$ cat src/rtl/if_fetch_unit.sv
// Instruction-fetch stage: owns the PC, handshakes with a variable-latency
// instruction memory and presents one instruction at a time to IF/ID.
module if_fetch_unit #(
  parameter logic [31:0] RESET_PC   = 32'h0000_0000,
  parameter logic [31:0] EXC_VECTOR = 32'h8000_0180
) (
  input  logic        clk,
  input  logic        reset,
  input  logic        stall,
  input  logic        redirect_en,
  input  logic [31:0] redirect_target,
  input  logic        exception,
  output logic        imem_req,
  output logic [31:0] imem_addr,
  input  logic        imem_ack,
  input  logic [31:0] imem_rdata,
  output logic [31:0] pc_out,
  output logic [31:0] pc_plus_4,
  output logic [31:0] instruction,
  output logic        instr_valid
);

  typedef enum logic [1:0] {
    FETCH   = 2'd0,
    READY   = 2'd1,
    DISCARD = 2'd2
  } state_t;

  state_t      state;
  logic [31:0] pc;
  logic        evt;
  logic [31:0] evt_pc;

  function automatic logic [31:0] align_word(input logic [31:0] a);
    return a & ~32'h0000_0003;
  endfunction

  function automatic logic [31:0] next_seq(input logic [31:0] a);
    return a + 32'd4;
  endfunction

  assign evt    = exception | redirect_en;
  assign evt_pc = exception ? EXC_VECTOR : align_word(redirect_target);

  always_ff @(posedge clk) begin
    if (reset) begin
      state       <= FETCH;
      pc          <= RESET_PC;
      imem_req    <= 1'b0;
      imem_addr   <= 32'h0;
      instr_valid <= 1'b0;
      instruction <= 32'h0;
      pc_out      <= 32'h0;
      pc_plus_4   <= 32'h0;
    end else begin
      case (state)
        FETCH: begin
          if (!imem_req) begin
            // No request outstanding: a redirect just moves the PC; otherwise issue.
            if (evt) begin
              pc <= evt_pc;
            end else begin
              imem_req  <= 1'b1;
              imem_addr <= pc;
            end
          end else if (imem_ack) begin
            imem_req <= 1'b0;
            if (evt) begin
              pc          <= evt_pc;
              instr_valid <= 1'b0;
            end else begin
              instruction <= imem_rdata;
              pc_out      <= pc;
              pc_plus_4   <= next_seq(pc);
              instr_valid <= 1'b1;
              state       <= READY;
            end
          end else if (evt) begin
            pc    <= evt_pc;
            state <= DISCARD;
          end
        end
        READY: begin
          if (evt) begin
            pc          <= evt_pc;
            instr_valid <= 1'b0;
            state       <= FETCH;
          end else if (!stall) begin
            pc          <= next_seq(pc);
            instr_valid <= 1'b0;
            state       <= FETCH;
          end
        end
        DISCARD: begin
          // Stale request keeps its address until the memory answers; the data is dropped.
          if (evt) pc <= evt_pc;
          if (imem_ack) begin
            imem_addr <= evt ? evt_pc : pc;
            state     <= FETCH;
          end
        end
        default: begin
          state    <= FETCH;
          imem_req <= 1'b0;
        end
      endcase
    end
  end

endmodule

$ cat config.mk
export PLATFORM = asap7
export DESIGN_NAME = if_fetch_unit
export DESIGN_NICKNAME = d
export VERILOG_FILES = /design/src/rtl/if_fetch_unit.sv
export SDC_FILE = /design/constraint.sdc
export NUM_CORES = 1
export LEC_CHECK = 0
export BUFFER_PORTS_ARGS = -buffer_cell BUFx2_ASAP7_75t_R
export CAP_MARGIN = 20
export CORE_UTILIZATION = 56
export CORNER = BC
export CTS_BUF_LIST = BUFx8_ASAP7_75t_R BUFx16f_ASAP7_75t_R
export CTS_CLUSTER_SIZE = 20
export DETAILED_ROUTE_END_ITERATION = 16
export PLACE_DENSITY = 0.94
export SYNTH_ARGS = -nofsm -noshare
export SYNTH_HDL_FRONTEND = slang
export SYNTH_SLANG_ARGS = --single-unit
export TNS_END_PERCENT = 100
$ cat constraint.sdc
# times in ps, capacitances in fF
create_clock -name clk -period 290 [get_ports clk]
set_clock_uncertainty 15 [all_clocks]
set_input_delay 58 -clock clk [delete_from_list [all_inputs] [get_ports clk]]
set_output_delay 58 -clock clk [all_outputs]
set_load 5 [all_outputs]
# Word level (Yosys, flattened, before mapping)
# Index checks and enable logic that the tools add are counted.
word_totals:
  register_bits: 164
  latchBits: 0
  ramBits: 0
  romBits: 0
  inputBits: 70
  out_inout_bits: 130
  word_cells: 58
  n_memories: 0
op_classes:
  add_sub_neg: 1
  n_mul: 0
  div_mod_pow: 0
  n_lt_le_gt_ge: 0
  eq_ne: 10
  shifts: 0
  n_mux: 26
  bitwise_logic: 2
  n_reduce_logical: 11
op_table:
  columns: ["cell", "n"]
  rows:
  - ["$mux 32", 7]
  - ["$pmux 32 s2", 2]
  - ["$add 32x3->32 const B", 1]
  - ["$mux 2", 7]
  - ["$reduce_and 4->1", 3]
  - ["$ne 2x2->1 const B", 5]
  - ["$ne 3x3->1 const B", 3]
  - ["$mux 1", 7]
  - ["$pmux 2 s3", 1]
  - ["$reduce_bool 2->1", 3]
  - ["$reduce_and 5->1", 1]
  - ["$pmux 1 s2", 2]
  - ["$reduce_or 2->1", 2]
  - ["$eq 2x1->1 const B", 1]
  - ["$eq 2x2->1 const B", 1]
  - ["$logic_not 2->1", 1]
  - ["$reduce_and 2->1", 1]
  - ["$not 1->1", 1]
  - ["$or 1x1->1", 1]

# Depth between registers and ports, before layout
# Gate-level depths: netlist of the first run.
depth:
  ltp_word: 5
  depth_mapped: 8
  ltp_nobuf: 5

# Worst setup path before layout of the first run
# OpenSTA, ideal clock, no wires.
synth_path:
  path_type: "reg-to-reg"
  start: "register pc[3]"
  end: "register pc[15]"
  setup_time_ps: 10.1
  t_arrival_ps: 215.8
  slack_ps: 49.1
  path_stages_with_launch: 7
  n_path_buf: 1
  synth_period_minus_slack_ps: 240.9
  path_cell_list: "DFFHQNx1 OR5x1 BUFx6f OR4x2 XNOR2x1 AO222x2 OA211x2"
synth_between:
  elab_chain_len: 4
synth_lines:
  columns: ["element", "line_no", "text"]
  rows:
  - ["start: declaration", "30", "logic [31:0] pc;"]
  - ["start signal: assignment", "61", "pc <= evt_pc;"]
  - ["start signal: assignment", "69", "pc <= evt_pc;"]
  - ["start signal: assignment", "79", "pc <= evt_pc;"]
  - ["$add 32x3->32", "39", "return a + 32'd4;"]
  - ["$mux 32", "88", "end else if (!stall) begin"]
  - ["$mux 32", "84", "if (evt) begin"]
  - ["$pmux 32 s2", "56", "case (state)"]
# Every way passes these cells. The select of a mux whose other input is x is not followed.
# A chain may end at the register's enable or synchronous reset.

# Worst setup path in the final report of the first run
layout_path:
  start: "register pc[5]"
  end: "register pc[31]"
# The elaborated chain is that of the path after synthesis.

==> results of run 1 <==
-- cell type report --
type | instances | area [um2] | share of cell area, %
Inverter | 170 | 7.45 | 5.28
Clock buffer | 22 | 6.77 | 4.79
Clock inverter | 10 | 1.78 | 1.26
Tap cell | 106 | 3.09 | 2.19
Timing Repair Buffer | 228 | 17.4 | 12.3
Sequential cell | 162 | 47.2 | 33.5
Multi-Input combinational cell | 531 | 57.5 | 40.7
-- report_power, final --
part           internal (W)  leakage (nW)  switching, W
registers          0.000903          26.6     0.0000240
logic              0.000148          61.8      0.000190
clock network      0.000687          7.54      0.000409
total               0.00174          95.9      0.000623
-- worst paths after layout --
kind                            depth (start not counted)        to  slack [ps]      from
worst max-delay path                                    6    pc[31]          20     pc[5]
worst min-delay path                                    3  state[1]           5  imem_ack
worst max register to register                          6    pc[31]          20     pc[5]
worst min register to register                          1     pc[0]          26     pc[0]
-- critical path, stage by stage (launching register included) --
cell and delay [ps]:
DFFHQNx1 42, OR5x1 58, OR4x1 44, BUFx3 25, OR3x1 32, AO21x1 22, AOI221x1 12
-- kinds of logic (layout without fill, tap and decap cells) --
group                  Yosys count  count (layout)
AND/OR/NAND/NOR                243             243
XOR/XNOR                        11              11
buffers and inverters          244             430
flip-flops                     162             162
AO/OA/AOI/OAI                  277             277
-- per-layer routing --
metal / share of wire, % / vias to the layer above
M4: 15 / 186
M1: - / 3578
M5: 6.8 / 0
M3: 46 / 900
M6: 0 / 0
M2: 32 / 4962
M7: 0 / -
-- cell usage in the layout (no fill, tap or decap), types with 5 or more instances in the layout --
cell type  synthesis  routed
INVx1            170     171
AO21x1            16      16
AOI221x1           6       6
OR4x1             16      16
OA211x2          118     118
OAI21x1           11      11
OR3x1             22      22
NOR2x1            23      23
XNOR2x2            8       8
NAND2x1           61      61
AOI22x1            8       8
BUFx2             70     197
DFFHQNx1         162     162
AOI21x1           14      14
OR2x2             74      74
AND3x1             8       8
AO32x1            47      47
OR5x1              6       6
BUFx3              1      26
AO221x1           10      10
AND2x2            18      18
AOI211x1           6       6
BUFx16f            0      20
OA21x2            30      30
BUFx6f             3       5
-- synth_stat cells (6+ instances only) --
cell,instances
OR5x1,6
DFFHQNx1,162
AO21x1,16
OR2x2,74
OR3x1,22
OR4x1,16
AND2x2,18
AOI22x1,8
AOI221x1,6
OA211x2,118
AOI21x1,14
AND3x1,8
AO32x1,47
NOR2x1,23
XNOR2x2,8
OA21x2,30
NAND2x1,61
AOI211x1,6
AO221x1,10
INVx1,170
BUFx2,70
OAI21x1,11
-- through the flow --
step	cell area [um2]	power, W	std cells	setup WS (ps)	hold slack, ps
after floorplan	118	0.00120	937	49.1	24.2
after detailed placement	133	0.00128	1197	23.6	26.2
after global placement	133	0.00128	1197	26.1	26.0
final	141	0.00236	1229	20.0	4.76
after CTS	141	0.00236	1229	23.3	4.04
after global routing	141	0.00240	1229	16.0	3.63
-- state kept, by name (all words and copies together), names as in the netlist --
name and flops:
imem_req 1, imem_addr 32, pc_out 32, instruction 32, state 2, pc 32
instr_valid 1, pc_plus_4 30
==> flow_summary.toml, run 1 <==
[status]
status = "complete, no violations"

[sta]
grt_setup_unrepaired = "no"
worstMarginPinSlew_ps = 117
slew_headroom_pct = 63.6
fin_crit_sh_pct = 93.1
period_needed_ps = 270
clock.fmax_ghz = 3.70
setup_viol = 0
fin_tns_setup_ps = 0
slew_violations = 0
hold_viol_final = 0

[pwr]
peakVddDrop_uv = 6350
power_density_nw_per_um2 = 16700
leakage_nw = 95.9

[logic_synthesis]
synthCells = 937
yosysWarningCount = 1
synth_flop_cell = "DFFHQNx1"
async_reset_ff_share_pct = 0
syn_area_um2 = 118
ys_types = 38
synth_largest_area_cell = "DFFHQNx1"
synthAdderAreaFrac_pct = 0
syn_area_per_cell_um2 = 0.126
yosysSeqAreaShare_pct = 40.2
ys_top_cells_by_area = "DFFHQNx1 40%, OA211x2 12%, INVx1 6.3%, OR2x2 5.5%, AO32x1 4.7%"
synth_xor_area_share_pct = 1.52
ys_seq_elements = 162
syn_nets = 1007
synth_comb_area_leader = "compound AO/OA/AOI/OAI gates"
synth-simple-area-share_pct = 18.9
synth-compound-area-share_pct = 28.3
synth_top_area_share_pct = 40.2

[route]
initialDrtViolationCount = 302
vias = 9626
routedWlPerCell_um = 2.37
wl_um = 2910
via_per_inst = 7.83
wl_m2_um = 927
dr.pass1.iters = 4
drcViolationCount = 0
routed-wl-m4_um = 435
dr_wl_m3_um = 1350
drtAntennaViolNets = 0

[floorplanning]
dieArea_um2 = 272
start_util_pct = 57.0
die_y_um = 16.5
core-area_um2 = 206
die_w_um = 16.5
rows = 53
num_io_pins = 200

[clock_tree]
postCtsResizedCells = 0
cts_setup_buffers = 0
ctsLongestPathBuffers = 2
clock_sinks = 162
clock_latency_ps = 59
cts_hold_buf = 0
cts_inserted_buffers = 17
root_buffer = "BUFx8"
htreeDepth = 4
cts_tree = "done"
clkTransAtPathRegs_ps = 11

[grt]
grt_busiest_layer = "M2"
m3_usage_pct = 25.0
grt.total_usage_pct = 12.8
grt_start_max_net_pins = 88
grt_pass1_vias = 8748
grtUsagem2_pct = 28.7
m4_usage_pct = 4.10
grt-ovfl-total = 0
grt_first_pass_wirelength_um = 4420

[place]
place_congestion = 0.591
hpwlAfterDp_um = 2060
port_buffers = 197

[worst_setup_path]
startpoint_type = "flop"
crit_required_ps = 319
critPathKind = "flop to flop"
cp_max_fo = 10
arrival_ps = 299
cp-end-kind = "flop"

[cells_and_area]
area.growth.synth_to_final_pct = 20.0
final_nets = 1180
fillers = 937
drive_above_1_share_pct = 46.3
final_util_pct = 68.4
n_antenna_cell = 0

[run]
drv_cap = 0

[hold_path]
worstHoldPathType = "input port to flop"
Note: power is estimated with default switching activity, not from simulation.
==> run 2, diff against run 1 <==
==> constraint.sdc (replaced) <==
# times in ps, capacitances in fF
create_clock -name clk -period 270 [get_ports clk]
set_clock_uncertainty 15 [all_clocks]
set_input_delay 54 -clock clk [delete_from_list [all_inputs] [get_ports clk]]
set_output_delay 54 -clock clk [all_outputs]
set_load 5 [all_outputs]
==> flow_summary.toml, run 2 (same netlist as run 1, synthesis figures left out) <==
[sta]
period_needed_ps = 251
final.setup.worst_slack_ps = 18.8
setup_viol = 0
hold_viol_final = 0
clock.fmax_ghz = 3.98
fin_crit_sh_pct = 93.0
slew_headroom_pct = 61.6
fin_tns_setup_ps = 0
grt_setup_unrepaired = "no"
worstMarginPinSlew_ps = 123
slew_violations = 0

[floorplanning]
dieArea_um2 = 272
num_io_pins = 200
start_util_pct = 57.0
rows = 53
core-area_um2 = 206
die_y_um = 16.5
die_w_um = 16.5

[route]
vias = 9756
drcViolationCount = 0
initialDrtViolationCount = 313
via_per_inst = 7.82
routedWlPerCell_um = 2.40
drtAntennaViolNets = 0
wl_um = 3000
dr.pass1.iters = 4

[pwr]
power_density_nw_per_um2 = 17600
clkPwrFrac_pct = 46.2
comb_power_share_pct = 14.8
switching_share_pct = 29.4
leakage_nw = 98.6
seq_power_share_pct = 39.0
p_switching_w = 0.000747
internal_power_w = 0.00180
peakVddDrop_uv = 6120

[worst_setup_path]
arrival_ps = 292
ff2ff_path_depth = 6
cp_max_fo = 9
startpoint_type = "flop"
cp-end-kind = "flop"
rr_startpoint = "pc[5]"
critPathLaunch = "pc[5]"
crit_path_end = "pc[15]"
rrSetupSlack_ps = 19
critPathKind = "flop to flop"
crit_required_ps = 311
timing.rr.end = "pc[15]"

[cells_and_area]
seq_area_um2 = 47.2
fin_area_um2 = 145
fillers = 856
multi_input_area_um2 = 57.5
final_util_pct = 70.1
final_common_cell = "BUFx2"
final_cell_mix = "200 x BUFx2, 169 x INVx1, 162 x DFFHQNx1"
final_nets = 1199
n_antenna_cell = 0
drive_above_1_share_pct = 47.4
area.growth.synth_to_final_pct = 22.9

[place]
place_congestion = 0.579
hpwlAfterDp_um = 2120
port_buffers = 197
place_area_um2 = 134
pre_cts_slack_ps = 14.9

[clock_tree]
clock_latency_ps = 61
cts_inserted_buffers = 17
clkTransAtPathRegs_ps = 12
cts_tree = "done"
cts_setup_buffers = 0
root_buffer = "BUFx8"
htreeDepth = 4
clock_sinks = 162
ctsLongestPathBuffers = 2
cts_hold_buf = 3
postCtsResizedCells = 0

[hold_path]
worstHoldPathType = "input port to flop"
hold-path-cell-count = 3

[grt]
grt_pass1_vias = 8867
grt_start_max_net_pins = 43
grt_first_pass_wirelength_um = 4530
grt.total_usage_pct = 13.1
grt-ovfl-total = 0

[status]
status = "complete, no violations"

[run]
drv_cap = 0
run 2: changes by cell type in the layout (fill, tap and decap cells not counted), moves of 3 or more:
| cell | before | now |
|---|---|---|
| BUFx2 | 197 | 200 |
| BUFx3 | 26 | 36 |
| BUFx16f | 20 | 17 |
| CKINVDCx6p67 | 2 | 6 |
| BUFx6f | 5 | 11 |
| CKINVDCx8 | 0 | 3 |
run 2: area by class of cell:
type | instances | area share, %
clock inverters | 14 | 3.01
multi-input cells | 531 | 39.8
clock buffers | 18 | 3.89
inverters | 170 | 5.15
flip-flops and latches | 162 | 32.7
well taps | 106 | 2.14
repair buffers | 247 | 13.4
run 2: power groups by stage:
stage	registers, W	logic, W	clock network [W]
4_1_cts	0.000992	0.000375	0.00118
3_5_place_dp	0.00102	0.000371	0
5_1_grt	0.000992	0.000389	0.00121
6_report	0.000991	0.000377	0.00117
2_1_floorplan	0.00102	0.000274	0
3_3_place_gp	0.00102	0.000367	0
run 2: metrics by stage:
stage                     std cells  total power [W]  hold WS, ps
final                          1248          0.00254         3.44
after global routing           1248          0.00259         1.89
after CTS                      1248          0.00254         3.38
after detailed placement       1213          0.00139         25.5
after global placement         1213          0.00139         25.5
after floorplan                 937          0.00129         24.2
run 2: worst min-delay path by stage:
stage / from / to / slack, ps
finish: redirect_target[19] / pc[19] / 3
global placement: pc[1] / pc[1] / 26
floorplan: pc[0] / pc[0] / 24
global route: redirect_target[19] / pc[19] / 2
detailed placement: pc[0] / pc[0] / 26
CTS: redirect_target[19] / pc[19] / 3
run 2: worst max-delay path: stages (launching register included):
cell      delay (ps)
DFFHQNx1          42
OR5x1             43
BUFx3             23
OR4x2             43
XNOR2x1           22
AO222x2           32
OA211x2           25
run 2: metal layers:
layer	part of all wire, %	GRT usage [%]	wire (um)	vias to the layer above
M7	0	0	0	-
M6	0	0	0	0
M5	6.7	5.35	201	0
M4	15	4.62	465	199
M3	47	26.0	1410	993
M2	31	28.5	928	4947
M1	-	-	-	3617
